This design was run with a modified .lib file in place of the original IHP SG13G2 PDK's. Gate delays, capacitances and power were changed (see the excerpt below), so these are not the results of the original IHP SG13G2. The PDK's .lef, .gds and wire RC files are unchanged.

**src/rtl/shared_sop_approx_adder.sv**
```systemverilog
// shared_sop_approx_adder
//
// Pipelined approximate W-bit adder evaluated by a shared sum-of-products
// network whose product literals (POS/NEG) and per-output activations (ACT)
// live in runtime-writable configuration registers. An optional exact-reference
// monitor reports |approx - exact| per result and counts results whose error
// exceeds ET.
//
// Optional feature macro: SOP_ERR_MONITOR_EN
//   defined   -> exact adder, error magnitude, threshold flag and err_count built
//   undefined -> out_err_abs/out_err_flag/err_count tied to 0, clr_count ignored
//
// Ports:
//   clk, rst_n        clock, asynchronous active-low reset
//   cfg_we/addr/wdata configuration write port (POS at 2p, NEG at 2p+1,
//                     ACT[o] at 2P+o); out-of-range addresses ignored
//   in_valid/ready    operand handshake, in_a/in_b operands
//   out_valid/ready   result handshake
//   out_sum           approximate sum (W+1 bits)
//   out_err_abs       |out_sum - (a+b)|
//   out_err_flag      out_err_abs > ET
//   err_count         saturating count of flagged results accepted downstream
//   clr_count         synchronous clear of err_count (wins over increment)
//
// Handshake: a transfer happens on a rising edge where valid and ready are both
// 1. Valid, once raised, holds with stable data until the transfer; ready may
// depend combinationally on the downstream ready but never on in_valid.

module shared_sop_approx_adder #(
  parameter int          W  = 2,
  parameter int          P  = 2,
  parameter int unsigned ET = 3,
  localparam int         CW = (2 * W > P) ? 2 * W : P,
  localparam int         AW = $clog2(2 * P + W + 1)
) (
  input  logic          clk,
  input  logic          rst_n,
  input  logic          cfg_we,
  input  logic [AW-1:0] cfg_addr,
  input  logic [CW-1:0] cfg_wdata,
  input  logic          in_valid,
  output logic          in_ready,
  input  logic [W-1:0]  in_a,
  input  logic [W-1:0]  in_b,
  output logic          out_valid,
  input  logic          out_ready,
  output logic [W:0]    out_sum,
  output logic [W:0]    out_err_abs,
  output logic          out_err_flag,
  output logic [15:0]   err_count,
  input  logic          clr_count
);

  // ---------------------------------------------------------------------------
  // Configuration registers
  // ---------------------------------------------------------------------------
  logic [2*W-1:0] pos_q [P];
  logic [2*W-1:0] neg_q [P];
  logic [P-1:0]   act_q [W+1];
  logic [31:0]    addr_ext;

  assign addr_ext = 32'(cfg_addr);

  always_ff @(posedge clk or negedge rst_n) begin
    if (!rst_n) begin
      for (int p = 0; p < P; p++) begin
        pos_q[p] <= '0;
        neg_q[p] <= '0;
      end
      for (int o = 0; o <= W; o++) begin
        act_q[o] <= '0;
      end
    end else if (cfg_we) begin
      for (int p = 0; p < P; p++) begin
        if (addr_ext == 32'(2 * p))     pos_q[p] <= cfg_wdata[2*W-1:0];
        if (addr_ext == 32'(2 * p + 1)) neg_q[p] <= cfg_wdata[2*W-1:0];
      end
      for (int o = 0; o <= W; o++) begin
        if (addr_ext == 32'(2 * P + o)) act_q[o] <= cfg_wdata[P-1:0];
      end
    end
  end

  // Upper write-data bits beyond a register's width are don't-care.
  logic unused_cfg_bits;
  assign unused_cfg_bits = ^cfg_wdata;

  // ---------------------------------------------------------------------------
  // Shared SOP network
  // ---------------------------------------------------------------------------
  logic [2*W-1:0] x;
  logic [P-1:0]   pr;
  logic [W:0]     sop_sum;

  assign x = {in_b, in_a};

  // A literal bit that is neither in POS nor NEG contributes 1; a bit in both
  // forces x & ~x = 0, so contradictory products evaluate to 0.
  always_comb begin
    pr      = '0;
    sop_sum = '0;
    for (int p = 0; p < P; p++) begin
      pr[p] = &((x | ~pos_q[p]) & (~x | ~neg_q[p]));
    end
    for (int o = 0; o <= W; o++) begin
      sop_sum[o] = |(pr & act_q[o]);
    end
  end

  // ---------------------------------------------------------------------------
  // Two-stage pipeline
  // ---------------------------------------------------------------------------
  logic       s1_v;
  logic       s2_v;
  logic [W:0] s1_sum;
  logic [W:0] s2_sum;
  logic       s2_en;
  logic       in_fire;

  assign s2_en    = !s2_v || out_ready;
  assign in_ready = !s1_v || s2_en;
  assign in_fire  = in_valid && in_ready;

  always_ff @(posedge clk or negedge rst_n) begin
    if (!rst_n) begin
      s1_v   <= 1'b0;
      s1_sum <= '0;
    end else if (in_fire) begin
      s1_v   <= 1'b1;
      s1_sum <= sop_sum;
    end else if (s2_en) begin
      s1_v <= 1'b0;
    end
  end

  always_ff @(posedge clk or negedge rst_n) begin
    if (!rst_n) begin
      s2_v   <= 1'b0;
      s2_sum <= '0;
    end else if (s2_en) begin
      s2_v <= s1_v;
      if (s1_v) s2_sum <= s1_sum;
    end
  end

  assign out_valid = s2_v;
  assign out_sum   = s2_sum;

  // ---------------------------------------------------------------------------
  // Exact-reference error monitor
  // ---------------------------------------------------------------------------
`ifdef SOP_ERR_MONITOR_EN
  logic [W-1:0] s1_a;
  logic [W-1:0] s1_b;
  logic [W:0]   exact_n;
  logic [W:0]   err_n;
  logic         flag_n;
  logic [W:0]   s2_err;
  logic         s2_flag;
  logic [15:0]  cnt_q;

  always_ff @(posedge clk or negedge rst_n) begin
    if (!rst_n) begin
      s1_a <= '0;
      s1_b <= '0;
    end else if (in_fire) begin
      s1_a <= in_a;
      s1_b <= in_b;
    end
  end

  // W+1 bits always hold a+b, so the exact sum cannot overflow.
  always_comb begin
    exact_n = {1'b0, s1_a} + {1'b0, s1_b};
    err_n   = (s1_sum >= exact_n) ? (s1_sum - exact_n) : (exact_n - s1_sum);
    flag_n  = 32'(err_n) > 32'(ET);
  end

  always_ff @(posedge clk or negedge rst_n) begin
    if (!rst_n) begin
      s2_err  <= '0;
      s2_flag <= 1'b0;
    end else if (s2_en && s1_v) begin
      s2_err  <= err_n;
      s2_flag <= flag_n;
    end
  end

  // Clear takes priority over a simultaneous flagged handshake.
  always_ff @(posedge clk or negedge rst_n) begin
    if (!rst_n) begin
      cnt_q <= '0;
    end else if (clr_count) begin
      cnt_q <= '0;
    end else if (s2_v && out_ready && s2_flag && (cnt_q != 16'hffff)) begin
      cnt_q <= cnt_q + 16'd1;
    end
  end

  assign out_err_abs  = s2_err;
  assign out_err_flag = s2_flag;
  assign err_count    = cnt_q;
`else
  logic unused_clr;
  assign unused_clr   = clr_count;
  assign out_err_abs  = '0;
  assign out_err_flag = 1'b0;
  assign err_count    = '0;
`endif

endmodule

```
**config.mk**
```make
export PLATFORM = ihp-sg13g2
export DESIGN_NAME = shared_sop_approx_adder
export DESIGN_NICKNAME = d
export VERILOG_FILES = /design/src/rtl/shared_sop_approx_adder.sv
export SDC_FILE = /design/constraint.sdc
export NUM_CORES = 1
export LEC_CHECK = 0
export ABC_AREA = 1
export BUFFER_PORTS_ARGS = -buffer_cell sg13g2_buf_4
export CORE_MARGIN = 20
export CORE_UTILIZATION = 31
export DETAILED_ROUTE_END_ITERATION = 8
export LIB_FILES = /design/modified/sg13g2_stdcell_typ_1p20V_25C.lib
export SETUP_SLACK_MARGIN = 0.02
export SLEW_MARGIN = 30
export SYNTH_ARGS = -nofsm -noshare
export SYNTH_HDL_FRONTEND = slang
export SYNTH_SLANG_ARGS = --single-unit
```
**constraint.sdc**
```tcl
create_clock -name clk -period 0.8 [get_ports clk]
set_input_delay 0.12 -clock clk [delete_from_list [all_inputs] [get_ports clk]]
set_output_delay 0.12 -clock clk [all_outputs]
set_load 0.02 [all_outputs]
```
**ihp-sg13g2_excerpts/config.mk**
```make
# From ihp-sg13g2/config.mk (excerpt)
# The design's config.mk overrides what is set with ?=.
export DONT_USE_CELLS += \
sg13g2_lgcp_1 \
sg13g2_sighold \
sg13g2_slgcp_1 \
sg13g2_dfrbp_2
export IO_PLACER_V ?= Metal2
export IO_PLACER_H ?= Metal3
export CORE_MARGIN ?= 17.5
export PLACE_DENSITY ?= 0.65
export MIN_ROUTING_LAYER    ?= Metal2
export MAX_ROUTING_LAYER    ?= Metal5
```
**ihp-sg13g2_excerpts/tech.lef**
```lef
# From ihp-sg13g2/lef/sg13g2_tech.lef (excerpt)
LAYER Metal2
  TYPE ROUTING ;
  DIRECTION VERTICAL ;
  PITCH 0.48 ;
  WIDTH 0.20 ;
END Metal2
LAYER Metal3
  TYPE ROUTING ;
  DIRECTION HORIZONTAL ;
  PITCH 0.42 ;
  WIDTH 0.20 ;
END Metal3
LAYER Metal4
  TYPE ROUTING ;
  DIRECTION VERTICAL ;
  PITCH 0.48 ;
  WIDTH 0.20 ;
END Metal4
LAYER Metal5
  TYPE ROUTING ;
  DIRECTION HORIZONTAL ;
  PITCH 0.42 ;
  WIDTH 0.20 ;
END Metal5
# From ihp-sg13g2/lef/sg13g2_stdcell.lef (excerpt)
SITE CoreSite
  CLASS CORE ;
  SIZE 0.48 BY 3.78 ;
END CoreSite
```
**ihp-sg13g2_excerpts/setRC.tcl**
```tcl
# From ihp-sg13g2/setRC.tcl (excerpt)
# Resistance in kohm and capacitance in pF, per um of wire. Final timing uses extracted values instead.
set_layer_rc -layer Metal2 -resistance 2.53519E-03 -capacitance 1.69121E-04
set_layer_rc -layer Metal3 -resistance 1.54329E-03 -capacitance 1.82832E-04
set_layer_rc -layer Metal4 -resistance 6.31424E-04 -capacitance 1.66454E-04
set_layer_rc -layer Metal5 -resistance 6.84051E-04 -capacitance 8.57431E-05
set_wire_rc -signal -resistance 2.07259E-03 -capacitance 1.73072E-04
set_wire_rc -clock -resistance 2.48603E-03 -capacitance 1.44812E-04
```
**ihp-sg13g2_excerpts/modified/cells.lib**
```liberty
/* modified .lib (not the original values) */
/* Excerpt of the modified library that the flow read. Cells: for some kinds of gate, the type with
   the most total area after synthesis (run 1). It also covers part of the worst setup path after
   synthesis (run 1). Some of that path's arcs have their delay table, with only the index points
   near the path's slews and loads. Of an arc's conditions, only those that set its delay on the
   path are kept. The other tables are samples, cut to their first index points. Everything else is
   left out. */
/* /design/modified/sg13g2_stdcell_typ_1p20V_25C.lib (modified) */
library (sg13g2_stdcell_typ_1p20V_25C) {
  delay_model : table_lookup;
  capacitive_load_unit (1,pf);
  leakage_power_unit : "1pW";
  time_unit : "1ns";
  voltage_unit : "1V";
  nom_voltage : 1.2;
  power_lut_template (POWER_7x7ds1) {
    variable_1 : input_transition_time;
    variable_2 : total_output_net_capacitance;
  }
  lu_table_template (TIMING_DELAY_7x7ds1) {
    variable_1 : input_net_transition;
    variable_2 : total_output_net_capacitance;
  }
  power_lut_template (passive_POWER_7x1ds1) {
    variable_1 : input_transition_time;
  }
  cell (sg13g2_a21oi_1) {
    area : 9.072;
    cell_leakage_power : 67.5414;
    pin (Y) {
      direction : "output";
      function : "!((A1*A2)+B1)";
      timing () {
        related_pin : "A1";
        timing_sense : negative_unate;
        timing_type : combinational;
        cell_rise (TIMING_DELAY_7x7ds1) {
          index_1 ("0.0186, 0.0966, 0.174");
          index_2 ("0.001, 0.0234, 0.039");
          values ( \
            "0.0614524, 0.234101, 0.352044", \
            "0.0951686, 0.276622, 0.395121", \
            "0.113625, 0.312372, 0.432379" \
          );
        }
      }
    }
    pin (A1) {
      direction : "input";
      capacitance : 0.00340573;
    }
    pin (A2) {
      direction : "input";
      capacitance : 0.00344592;
    }
    pin (B1) {
      direction : "input";
      capacitance : 0.00325247;
    }
  }
  cell (sg13g2_buf_1) {
    area : 7.2576;
    cell_leakage_power : 51.849;
    pin (X) {
      direction : "output";
      function : "A";
      timing () {
        related_pin : "A";
        timing_sense : positive_unate;
        timing_type : combinational;
        cell_rise (TIMING_DELAY_7x7ds1) {
          index_1 ("0.0186, 0.0966");
          index_2 ("0.001, 0.0234, 0.039");
          values ( \
            "0.0656052, 0.152216, 0.209736", \
            "0.109526, 0.196981, 0.254595" \
          );
        }
      }
    }
    pin (A) {
      direction : "input";
      capacitance : 0.00194652;
    }
  }
  cell (sg13g2_dfrbpq_1) {
    area : 48.9888;
    cell_leakage_power : 306.31;
    pin (Q) {
      direction : "output";
      function : "IQ";
      timing () {
        related_pin : "CLK";
        timing_sense : non_unate;
        timing_type : rising_edge;
        cell_rise (TIMING_DELAY_7x7ds1) {
          index_1 ("0.0186, 0.0966");
          index_2 ("0.001, 0.0234, 0.039");
          values ( \
            "0.157875, 0.223772, 0.267521", \
            "0.195822, 0.262299, 0.306165" \
          );
        }
      }
    }
    pin (CLK) {
      direction : "input";
      capacitance : 0.00282507;
      internal_power () {
        rise_power (passive_POWER_7x1ds1) {
          index_1 ("0.0186, 0.0966, 0.174");
          values ( \
            "0.00784323, 0.00756895, 0.0075877" \
          );
        }
      }
    }
    pin (D) {
      direction : "input";
      capacitance : 0.00144801;
    }
    pin (RESET_B) {
      direction : "input";
      capacitance : 0.00518839;
    }
    ff (IQ,IQN) {
      clear : "RESET_B'";
      clocked_on : "CLK";
      next_state : "D";
    }
  }
  cell (sg13g2_inv_1) {
    area : 5.4432;
    cell_leakage_power : 36.5419;
    pin (Y) {
      direction : "output";
      function : "!(A)";
      timing () {
        related_pin : "A";
        timing_sense : negative_unate;
        timing_type : combinational;
        cell_rise (TIMING_DELAY_7x7ds1) {
          index_1 ("0.0186, 0.0966, 0.174");
          index_2 ("0.001, 0.0234");
          values ( \
            "0.0236494, 0.0976314", \
            "0.0458084, 0.146486", \
            "0.0568782, 0.185185" \
          );
        }
      }
    }
    pin (A) {
      direction : "input";
      capacitance : 0.00237998;
    }
  }
  cell (sg13g2_mux2_1) {
    area : 18.144;
    cell_leakage_power : 243.876;
    pin (X) {
      direction : "output";
      function : "(!S*A0)+(S*A1)";
      timing () {
        related_pin : "S";
        timing_sense : negative_unate;
        timing_type : combinational;
        when : "(A0 * !A1)";
        cell_fall (TIMING_DELAY_7x7ds1) {
          index_1 ("0.0186, 0.0966");
          index_2 ("0.001, 0.0234, 0.039");
          values ( \
            "0.16217, 0.23948, 0.281749", \
            "0.201231, 0.278456, 0.320868" \
          );
        }
      }
    }
    pin (A0) {
      direction : "input";
      capacitance : 0.00314202;
    }
    pin (A1) {
      direction : "input";
      capacitance : 0.00325961;
    }
    pin (S) {
      direction : "input";
      capacitance : 0.00570685;
    }
  }
  cell (sg13g2_nand2_1) {
    area : 7.2576;
    cell_leakage_power : 66.6214;
    pin (Y) {
      direction : "output";
      function : "!(A*B)";
      timing () {
        related_pin : "A";
        timing_sense : negative_unate;
        timing_type : combinational;
        cell_rise (TIMING_DELAY_7x7ds1) {
          index_1 ("0.0186, 0.0966");
          index_2 ("0.001, 0.0234");
          values ( \
            "0.0188559, 0.072094", \
            "0.0362756, 0.107496" \
          );
        }
      }
      internal_power () {
        related_pin : "B";
        rise_power (POWER_7x7ds1) {
          index_1 ("0.0186, 0.0966, 0.174");
          index_2 ("0.001, 0.0234, 0.039");
          values ( \
            "0.00214833, 0.00231082, 0.00228364", \
            "0.00198032, 0.00216089, 0.00216662", \
            "0.00210844, 0.00209298, 0.00213385" \
          );
        }
      }
    }
    pin (A) {
      direction : "input";
      capacitance : 0.0023376;
    }
    pin (B) {
      direction : "input";
      capacitance : 0.00241228;
    }
  }
  cell (sg13g2_nand2b_1) {
    area : 9.072;
    pin (Y) {
      direction : "output";
      function : "!(!A_N*B)";
      timing () {
        related_pin : "B";
        timing_sense : negative_unate;
        timing_type : combinational;
        cell_fall (TIMING_DELAY_7x7ds1) {
          index_1 ("0.0966, 0.174, 0.3294");
          index_2 ("0.001, 0.0234, 0.039");
          values ( \
            "0.0507704, 0.139412, 0.193263", \
            "0.0626035, 0.16503, 0.221564", \
            "0.0780262, 0.207309, 0.270772" \
          );
        }
      }
    }
    pin (A_N) {
      direction : "input";
      capacitance : 0.00181617;
    }
    pin (B) {
      direction : "input";
      capacitance : 0.00245055;
    }
  }
  cell (sg13g2_nor2_1) {
    area : 7.2576;
    cell_leakage_power : 40.6325;
    pin (Y) {
      direction : "output";
      function : "!(A+B)";
      timing () {
        related_pin : "A";
        timing_sense : negative_unate;
        timing_type : combinational;
        cell_rise (TIMING_DELAY_7x7ds1) {
          index_1 ("0.0186, 0.0966, 0.174");
          index_2 ("0.001, 0.0234, 0.039");
          values ( \
            "0.0352362, 0.14525, 0.220665", \
            "0.0551129, 0.171394, 0.247062", \
            "0.0659131, 0.194205, 0.270838" \
          );
        }
      }
    }
    pin (A) {
      direction : "input";
      capacitance : 0.00276702;
    }
    pin (B) {
      direction : "input";
      capacitance : 0.00265634;
    }
  }
  cell (sg13g2_o21ai_1) {
    area : 9.072;
    cell_leakage_power : 116.509;
    pin (Y) {
      direction : "output";
      function : "!((A1+A2)*B1)";
      timing () {
        related_pin : "A1";
        timing_sense : negative_unate;
        timing_type : combinational;
        cell_rise (TIMING_DELAY_7x7ds1) {
          index_1 ("0.0186, 0.0966");
          index_2 ("0.001, 0.0234, 0.039");
          values ( \
            "0.0755309, 0.252699, 0.374012", \
            "0.107744, 0.289316, 0.410949" \
          );
        }
      }
      internal_power () {
        related_pin : "B1";
        rise_power (POWER_7x7ds1) {
          index_1 ("0.0186, 0.0966");
          index_2 ("0.001, 0.0234");
          values ( \
            "0.00163983, 0.00213711", \
            "0.00149133, 0.00190857" \
          );
        }
      }
    }
    pin (A1) {
      direction : "input";
      capacitance : 0.00387728;
    }
    pin (A2) {
      direction : "input";
      capacitance : 0.00384169;
    }
    pin (B1) {
      direction : "input";
      capacitance : 0.00369107;
    }
  }
  cell (sg13g2_tielo) {
    area : 7.2576;
    cell_leakage_power : 54.3771;
    pin (L_LO) {
      direction : "output";
      function : "0";
    }
  }
}
```
# results with the modified .lib
### Yosys cells after proc, flatten, opt, wreduce, memory -nomap -nowiden

Index checks and enable logic that the tools add are counted.

* register bits: 30
* output and inout bits: 25
* logic and storage cells: 53

* eq/ne operators: 6
* muxes and demuxes: 2
* bitwise operators: 14
* reductions and logical operators: 20

Operator list (count)
* $logic_not 32->1: 1
* $not 4->4: 5
* $or 4x4->4: 4
* $reduce_and 2->1: 8
* $eq 3x3->1 const B: 3
* $and 4x4->4: 2
* $reduce_and 4->1: 2
* $and 2x2->2: 3
* $eq 3x2->1 const B: 2
* $reduce_or 2->1: 3
* $eq 3x1->1 const B: 1
* $logic_not 1->1: 2
* $logic_or 1x1->1: 2
* $mux 1: 2
* $reduce_bool 2->1: 1
* $logic_and 1x1->1: 1

### Logic depth before layout (Yosys ltp)

Gate-level depths: netlist (run 1).

* depth in word-level cells: 6
* gate-level depth with buffers: 8
* mapped depth without buffers: 8

### Least setup slack after synthesis (run 1)

Ideal clock, no wire load.

* path kind: register to register
* from: reg s2_v, in the netlist out_valid
* to: reg s2_sum[0], in the netlist out_sum[0]
* setup time: 0.125 ns
* arrival: 0.548 ns
* required time: 0.675 ns
* path slack: 0.127 ns
* stages on the path, launching flop included: 4
* buffers on the path: 0
* path through: dfrbpq_1 nand2b_1 nand2_1 mux2_1

* longest elaborated chain between the ends: 3

RTL lines
* start: declaration: line 114 `logic s2_v;`
* start signal: assignment: line 141 `s2_v <= s1_v;`
* $logic_not 1->1: line 120 `assign s2_en = !s2_v || out_ready;`
* $logic_or 1x1->1: line 120
* $reduce_and 2->1 (no source line)
* end signal: assignment: line 142 `if (s1_v) s2_sum <= s1_sum;`
* end: declaration: line 116 `logic [W:0] s2_sum;`

No other way between the ends.
A chain may end at the register's enable or synchronous reset.

### Worst setup path in the final report (run 1)

* from: reg s2_v, in the netlist out_valid
* to: out in_ready

* longest elaborated chain between the ends: 3

RTL lines
* $logic_not 1->1: line 120
* $logic_or 1x1->1: line 120
* $logic_or 1x1->1: line 121 `assign in_ready = !s1_v || s2_en;`
* end: declaration: line 42 `output logic in_ready,`

No other way between the ends.

### Cells and area after synthesis (run 1), for the excerpt's cell types

Instances and area
* dfrbpq_1: count 30, area of all instances 1469.7 sq um
* nand2_1: count 58, area of all instances 420.9 sq um
* o21ai_1: count 18, area of all instances 163.3 sq um
* buf_1: count 20, area of all instances 145.2 sq um
* nor2_1: count 10, area of all instances 72.6 sq um
* inv_1: count 12, area of all instances 65.3 sq um
* mux2_1: count 3, area of all instances 54.4 sq um
* a21oi_1: count 4, area of all instances 36.3 sq um
* nand2b_1: count 1, area of all instances 9.1 sq um
* tielo: count 1, area of all instances 7.3 sq um
* types not in the excerpt (6): count 20, area of all instances 219.5 sq um
* total: count 177, area of all instances 2663.5 sq um

### Worst setup path after synthesis (run 1), arc by arc

Ideal clock, no wire load.

* path kind: register to register
* clock arrival at the launching flip-flop: 0.0000 ns

Arc by arc
* dfrbpq_1: pins CLK to Q, edge in and out rise to rise, input transition 0.0000 ns, output load 0.0226 pF, arc delay 0.2121 ns
* nand2b_1: pins B to Y, edge in and out rise to fall, input transition 0.1008 ns, output load 0.0072 pF, arc delay 0.0762 ns
* nand2_1: pins A to Y, edge in and out fall to rise, input transition 0.0522 ns, output load 0.0173 pF, arc delay 0.0707 ns
* mux2_1: pins S to X, edge in and out rise to fall, input transition 0.0694 ns, output load 0.0015 pF, arc delay 0.1892 ns

* arrival: 0.5481 ns
* required time: 0.6746 ns
* path slack: 0.1266 ns

# results with the modified .lib
==> results of run 1 <==
stage by stage:
stage               setup TNS (ns)  instance area (um2)  hold WS, ns  util (%)  setup WS (ns)
finish                     -0.0702                 3200       0.0113      39.9        -0.0702
global route                -0.154                 3200      0.00195      39.9         -0.154
CTS                        -0.0964                 3160      0.00347      39.5        -0.0964
detailed placement         -0.0917                 2980        0.269      37.2        -0.0274
global placement           -0.0419                 2980        0.266      37.2        -0.0211
floorplan                        0                 2800        0.218         -          0.127
what timing repair did:
| item | in CTS | in global routing |
|---|---|---|
| setup buffers | 1 | 0 |
| gates resized for setup | 3 | 7 |
| setup endpoints to repair | 1 | 8 |
| cloned | 0 | 0 |
sequential cells by signal, indices dropped and copies added (netlist names):
register	cells
s1_v	1
s1_sum	3
act_q	6
pos_q	8
neg_q	8
out_sum	3
out_valid	1
cell type report:
| class | count | area, um2 |
|---|---|---|
| sequential | 30 | 1480 |
| tie | 20 | 145 |
| fill | 510 | 4810 |
| timing repair buffer | 32 | 426 |
| clock buffer | 11 | 160 |
| inverter | 14 | 81.6 |
| multi-input combinational | 108 | 911 |
metal layers:
metal	wire, um	vias to the layer above
Metal1	-	621
Metal5	0	-
Metal2	2390	454
Metal3	2070	4
Metal4	7	0
power breakdown:
group	internal (uW)	switching [uW]	total, uW
Clock	612	342	954
Sequential	1720	97.6	1820
Combinational	347	289	636
logic make-up (layout without fill, tap and decap cells):
| kind of cell | count (synthesis) | count (layout) | share of synthesized area [%] |
|---|---|---|---|
| DFF | 30 | 30 | 55.2 |
| other | 1 | 20 | 0.272 |
| AOI/OAI and AO/OA | 22 | 22 | 7.49 |
| muxes | 3 | 3 | 2.04 |
| and+or+nand+nor | 83 | 83 | 24.4 |
| buffers and inverters | 38 | 57 | 10.6 |
worst max-delay path, stage by stage (launching register included):
cell and delay (ns):
dfrbpq_1 0.19, nand2b_1 0.06, nor2_2 0.06, inv_2 0.04, buf_8 0.10
worst max-delay path by stage:
stage                   start  cells after the start    endpoint  slack, ns
floorplan           out_valid                      3  out_sum[0]       0.13
CTS                 out_valid                      4    in_ready       -0.1
finish              out_valid                      4    in_ready      -0.07
global placement       cfg_we                      5    neg_q[0]      -0.02
detailed placement     cfg_we                      5    neg_q[7]      -0.03
global route        out_valid                      4    in_ready      -0.15
cells in the mapped netlist, drive strengths merged:
cell / n
mux2: 3
nand3: 10
tielo: 1
nor2: 10
nand2: 58
buf: 24
dfrbpq: 30
nand2b: 1
nor2b: 1
nor3: 2
nand4: 1
o21ai: 18
a21oi: 4
inv: 14
==> reports/results.tsv, run 1 <==
metric	value	unit
status	finished, violations left	
violations	negative setup slack	
area_growth	20.1	%
die_y	133	um
setup_ws	-0.0702	ns
cp-end-kind	output port	
fmax	1.15	GHz
gr-usage-metal2	9.51	%
hold_violations	0	
dpl.cell_count	203	
via_per_inst	5.02	
root_buffer	buf_4	
diodes	0	
ioPinCount	42	
cp-start-kind	register	
grtUsagemetal3	6.77	%
rsz0062_at_grt	true	
fin_total_pwr	3410	uW
ys_warn_count	1	
synth_top_area_cell	dfrbpq_1	
crit_type	register to output port	
synthesis.area	0.00266	mm2
final_cell_mix	nand2_1 (57), dfrbpq_1 (27), buf_4 (27)	
die_x	133	um
nets	232	
p_leak	0.283	uW
overflow	0	
r2r_setup_slack	0.10	ns
tritoncts	done	
timing.rr.end	out_sum[0]	
drv_slew	0	
critical_path_arrival	0.75	ns
hp-start	in_valid	
drv_cap	0	
wirelength	4470	um
htree_levels	3	
layout_commonest_cell	nand2_1	
grt_max_degree	9	
die_area	0.0176	mm2
ant_nets	0	
clk_latency	0.30	ns
fin_crit_sh	109	%
numCtsBuffers	9	
numPortBuffers	20	
drv_fanout	0	
grt_usage	3.99	%
wl_per_cell	20.8	um
stdcell_count	215	
required	0.68	ns
path_max_fanout	2	
grt.busiest_layer	Metal2	
num_tap_cells	0	
maxSlewHeadroom	91.6	%
gp_congestion	0.508	
drtPass1Iterations	4	
ys_ff_latch	30	
start_util	33.2	%
antenna_found_initial	0	
ys_types	16	
hold_buffers	0	
postSynthCellCount	177	
rr_worst_depth	4	
hold_depth	3	
grt_pass1_wl	7280	um
peakVddDrop	7.16	mV
path_clk_slew	0.05	ns
grt_pass1_vias	1178	
finalSetupViolCount	1	
p_per_area	1070	mW/mm2
tightest_slew	0.211	ns
vias	1079	
syn_area_per_cell	15.0	um2
netlist.area_leader.share	55.2	%
cts_sinks	30	
drtIter0Drc	38	
period_minus_slack	0.870	ns
holdPathEnd	s1_v	
cts_buffer_depth	2	
dpl.hpwl	3580	um
r2r_start	out_valid	
drive_gt1_share	22.8	%
coreArea	0.00801	mm2
ys_top_cells_by_area	dfrbpq_1 (55%), nand2_1 (16%), o21ai_1 (6.1%)	
seq_area_frac_synth	55.2	%
drcViolationCount	0	
hold_path_class	input pin to register	
clock_skew	0.00413	ns
metal4_usage	0	%
fp-row-count	23	
Power figures use the tool's default switching activity.
==> inputs of run 2 (changes only) <==
Settings changed: CORE_MARGIN 20 to 25.
# results with the modified .lib
==> run 2 against run 1 <==
The flow still finishes with violations (negative setup slack). Sequential share of layout area shrank 1.1 points. Core utilization shrank 0.73 points. Non-clock buffer count grew 8. Flip-flop and latch count is the same.
==> reports/results.tsv, run 2 (synthesis results as in run 1) <==
metric	value	unit	change
rsz0062_at_grt	true		unchanged
peakVddDrop	4.70	mV	was 7.16 mV
area_growth	23.0	%	was 20.1%
stdcell_count	223		was 215
dpl.hpwl	3850	um	was 3580 um
grt_pass1_vias	1217		was 1178
gp_congestion	0.500		was 0.508
clockPowerShare	28.0	%	about the same
tns	-0.0940	ns	was -0.0702 ns
intPower	2690	uW	was 2680 uW
drtIter0Drc	57		was 38
p_per_area	1050	mW/mm2	was 1070 mW/mm2
fin_total_pwr	3430	uW	was 3410 uW
tritoncts	done		unchanged
diodes	0		unchanged
required	0.68	ns	about the same
wl_per_cell	21.5	um	was 20.8 um
htree_levels	3		unchanged
period_minus_slack	0.877	ns	was 0.870 ns
routed.top_layer	Metal4		unchanged
die_y	143	um	was 133 um
drv_slew	0		unchanged
nets	240		was 232
fmax	1.14	GHz	was 1.15 GHz
critical_path_arrival	0.76	ns	was 0.75 ns
drtPass1Iterations	4		unchanged
dpl_cell_area	0.00303	mm2	was 0.00298 mm2
ant_nets	0		unchanged
p_leak	0.297	uW	was 0.283 uW
wirelength	4800	um	was 4470 um
start_util	31.9	%	was 33.2%
power_frac_seq	53.0	%	was 53.4%
fp-row-count	24		was 23
reg_top3	neg_q (8), pos_q (8), act_q (6)		unchanged
drcViolationCount	0		unchanged
max_stage_delay	0.20	ns	was 0.19 ns
cts_buffer_depth	2		unchanged
hold_violations	0		unchanged
vias	1097		was 1079
maxSlewHeadroom	92.2	%	was 91.6%
overflow	0		unchanged
path_max_fanout	2		unchanged
grt_pass1_wl	7470	um	was 7280 um
layout_commonest_cell	nand2_1		unchanged
p_sw	742	uW	was 728 uW
violations	negative setup slack		unchanged
drt-metal2-wl	2600	um	was 2390 um
fin_crit_sh	110	%	was 109%
num_tap_cells	0		unchanged
drv_fanout	0		unchanged
tightest_slew	0.195	ns	was 0.211 ns
root_buffer	buf_4		unchanged
final_cell_area	0.00328	mm2	was 0.00320 mm2
die_x	143	um	was 133 um
crit_type	register to output port		unchanged
p_comb_share	19.1	%	was 18.7%
clk_latency	0.30	ns	about the same
clock_skew	0.00486	ns	was 0.00413 ns
swShare	21.6	%	was 21.4%
path_clk_slew	0.05	ns	about the same
cts_sinks	30		unchanged
antenna_found_initial	0		unchanged
finalSetupViolCount	2		was 1
setup_ws	-0.0773	ns	was -0.0702 ns
dpl.cell_count	209		was 203
drv_cap	0		unchanged
crit_slowest_cell	dfrbpq_2		was dfrbpq_1
numCtsBuffers	9		unchanged
via_per_inst	4.92		was 5.02
status	finished, violations left		unchanged
cp_cell_sequence	inv_1 -> nor2_2 -> inv_2 -> buf_8		was nand2b_1 -> nor2_2 -> inv_2 -> buf_8
wl_metal3	2160	um	was 2070 um
grt_max_degree	9		unchanged
coreArea	0.00836	mm2	was 0.00801 mm2
drive_gt1_share	22.4	%	was 22.8%
wl_metal4	47	um	was 7 um
numPortBuffers	20		unchanged
post-place-ws	-0.0306	ns	was -0.0274 ns
grt_usage	3.51	%	was 3.99%
cp-end-kind	output port		unchanged
ioPinCount	42		unchanged
die_area	0.0204	mm2	was 0.0176 mm2
cp-start-kind	register		unchanged
final_cell_mix	nand2_1 (57), dfrbpq_1 (27), buf_4 (26)		was nand2_1 (57), dfrbpq_1 (27), buf_4 (27)
hold_path_class	input pin to async pin		was input pin to register
## run 2: cell type report
| class | count | area [um2] |
|---|---|---|
| clock buffers | 11 | 160 |
| fillers | 550 | 5080 |
| inverters | 14 | 81.6 |
| multi-input cells | 108 | 911 |
| flip-flops and latches | 30 | 1480 |
| tie cells | 20 | 145 |
| repair buffers | 40 | 504 |
## run 2: path summary, 6_finish.rpt
check,from,to,slack [ns],depth (start not counted)
max in group asynchronous,rst_n,s1_sum[1],0.48,2
max reg2reg,out_valid,out_sum[0],0.09,4
min,rst_n,pos_q[5],0.07,1
min reg2reg,s1_sum[0],s1_sum[0],0.28,2
min in group clk,in_valid,s1_sum[2],0.08,5
max,s1_v,in_ready,-0.08,4
## run 2: metal layers
metal,up-vias,track usage (%)
Metal4,0,0
Metal1,635,-
Metal2,452,8.75
Metal3,10,5.64
Metal5,-,0
## run 2: power by group through the flow
stage	logic [uW]	clock network (uW)	registers, uW
floorplan	339	0	1830
global placement	564	0	1820
detailed placement	580	0	1830
CTS	598	976	1810
global route	732	1050	1850
finish	655	961	1820
## run 2: what timing repair did
item                       4_1_cts  5_1_grt
gates cloned                     0        0
resized for setup                5        6
hold buffers                     0        1
setup endpoints to repair        1        8
setup buffers                    3        0
hold endpoints to repair         0        1
## run 2: worst max-delay path: cells and delay by family (launching register included)
kind | cells | cell delay [ns]
buf+inv | 3 | 0.19
flops | 1 | 0.20
simple gates | 1 | 0.06
## run 2: through the flow
step	hold slack, ns	utilization (%)
after detailed placement	0.268	36.2
after CTS	0.00114	38.7
after floorplan	0.218	-
final	0.0741	39.2
after global placement	0.266	36.2
after global routing	0.0521	39.2
==> inputs of run 3 (changes only) <==
Settings changed: SKIP_LAST_GASP set to 1.
# results with the modified .lib
==> run 3 against run 2 <==
The run still ends with negative setup slack unresolved. Fmax is 0.86% lower. Sequential power about the same. Combinational power is essentially flat. Largest cell class unchanged. Largest power group unchanged.
==> reports/results.tsv, run 3 (synthesis results as in run 1) <==
metric	value	unit	change
final_cell_area	0.00327	mm2	was 0.00328 mm2
final_cell_mix	nand2_1 (57), dfrbpq_1 (28), buf_4 (27)		was nand2_1 (57), dfrbpq_1 (27), buf_4 (26)
cts_sinks	30		unchanged
ioPinCount	42		unchanged
ant_nets	0		unchanged
cp-start-kind	register		unchanged
drv_cap	0		unchanged
clk_latency	0.30	ns	about the same
cp-end-kind	output port		unchanged
register_area	0.00147	mm2	was 0.00148 mm2
intPower	2690	uW	about the same
fp-row-count	24		unchanged
p_leak	0.297	uW	about the same
fin_total_pwr	3430	uW	about the same
crit_type	register to output port		unchanged
die_area	0.0204	mm2	unchanged
period_minus_slack	0.885	ns	was 0.877 ns
vias	1092		was 1097
drt-metal2-wl	2620	um	was 2600 um
grt_max_degree	9		unchanged
hold_path_class	input pin to async pin		unchanged
drtIter0Drc	58		was 57
fmax	1.13	GHz	was 1.14 GHz
path_clk_slew	0.05	ns	about the same
layout_commonest_cell	nand2_1		unchanged
htree_levels	3		unchanged
required	0.68	ns	about the same
grt_pass1_wl	7450	um	was 7470 um
clockPowerShare	28.0	%	about the same
die_x	143	um	unchanged
area_growth	22.6	%	was 23.0%
diodes	0		unchanged
startpoint	s1_v		unchanged
max_stage_delay	0.20	ns	about the same
wirelength	4820	um	was 4800 um
critical_path_arrival	0.76	ns	about the same
path_buf_inv	3		unchanged
multi_input_area	911	um2	unchanged
maxSlewHeadroom	92.1	%	was 92.2%
numPortBuffers	20		unchanged
drv_slew	0		unchanged
power_frac_seq	53.0	%	about the same
num_tap_cells	0		unchanged
drcViolationCount	0		unchanged
wl_metal3	2160	um	about the same
reg_top3	neg_q (8), pos_q (8), act_q (6)		unchanged
gp_congestion	0.500		unchanged
path_max_fanout	2		unchanged
swShare	21.6	%	about the same
hold_violations	0		unchanged
start_util	31.9	%	unchanged
wl_metal4	36	um	was 47 um
coreArea	0.00836	mm2	unchanged
finalSetupViolCount	2		unchanged
drtPass1Iterations	4		unchanged
dpl.hpwl	3850	um	unchanged
grt_pass1_vias	1211		was 1217
peakVddDrop	4.70	mV	about the same
clock_skew	0.00493	ns	was 0.00486 ns
dpl_cell_area	0.00303	mm2	unchanged
grt_usage	3.51	%	about the same
crit_slowest_cell	dfrbpq_1		was dfrbpq_2
holdWs	0.0735	ns	was 0.0741 ns
setup_ws	-0.0848	ns	was -0.0773 ns
cp_cell_sequence	inv_1 -> nor2_2 -> inv_2 -> buf_8		unchanged
violations	negative setup slack		unchanged
r2r_start	out_valid		unchanged
fin_crit_sh	111	%	was 110%
drive_gt1_share	22.0	%	was 22.4%
post-route-util	39.1	%	was 39.2%
numCtsBuffers	9		unchanged
die_y	143	um	unchanged
antenna_found_initial	0		unchanged
status	finished, violations left		unchanged
critical-path-top-delay-family	flip-flops		unchanged
p_comb_share	19.0	%	was 19.1%
tightest_slew	0.198	ns	was 0.195 ns
via_per_inst	4.90		was 4.92
fillers	552		was 550
drv_fanout	0		unchanged
rsz0062_at_grt	true		unchanged
wl_per_cell	21.6	um	was 21.5 um
stdcell_count	223		unchanged
cts_buffer_depth	2		unchanged
p_per_area	1050	mW/mm2	about the same
root_buffer	buf_4		unchanged
nets	240		unchanged
dpl.cell_count	209		unchanged
overflow	0		unchanged
p_sw	740	uW	was 742 uW
tritoncts	done		unchanged
run 3: area by class of cell:
type | instances | area share [%]
Timing Repair Buffer | 40 | 15.2
Multi-Input combinational cell | 108 | 27.9
Inverter | 14 | 2.50
Sequential cell | 30 | 45.1
Tie cell | 20 | 4.44
Clock buffer | 11 | 4.89
run 3: power groups by stage:
stage                     Clock [uW]  Sequential (uW)  Combinational [uW]
final                            958             1820                 652
after global routing            1050             1850                 726
after CTS                        976             1810                 592
after detailed placement           0             1830                 580
after global placement             0             1820                 564
after floorplan                    0             1830                 339
run 3: metal layers:
layer   global-route usage, %  share of wire, %  up-vias
Metal1                      -                 -      635
Metal2                   8.75                54      447
Metal3                   5.62                45       10
Metal4                      0              0.75        0
Metal5                      0                 0        -
run 3: what timing repair did:
item	in CTS	in global routing
resized for setup	3	6
setup buffers	3	0
gates cloned	0	0
hold buffers	0	1
endpoints found under the setup margin	1	8
endpoints found under the hold margin	0	1
run 3: worst paths after layout:
kind                              end  slack (ns)  cells past startpoint
max                          in_ready       -0.08                      4
min                          pos_q[5]        0.07                      1
max reg2reg                out_sum[0]        0.09                      4
min reg2reg                 s1_sum[0]        0.28                      2
max in group asynchronous   s1_sum[1]        0.48                      2
min in group clk            s1_sum[2]        0.08                      5
run 3: worst reg2reg max path, stage delays in order, from the launching register on:
cell	delay, ns
dfrbpq_1	0.19
nand2b_1	0.07
buf_1	0.11
nand2_2	0.05
mux2_1	0.18
run 3: per-stage QoR:
step / setup TNS [ns] / setup WS, ns
6_report: -0.101 / -0.0848
5_1_grt: -0.276 / -0.179
4_1_cts: -0.190 / -0.0930
3_5_place_dp: -0.106 / -0.0306
3_3_place_gp: 0 / 0.0108
2_1_floorplan: 0 / 0.127
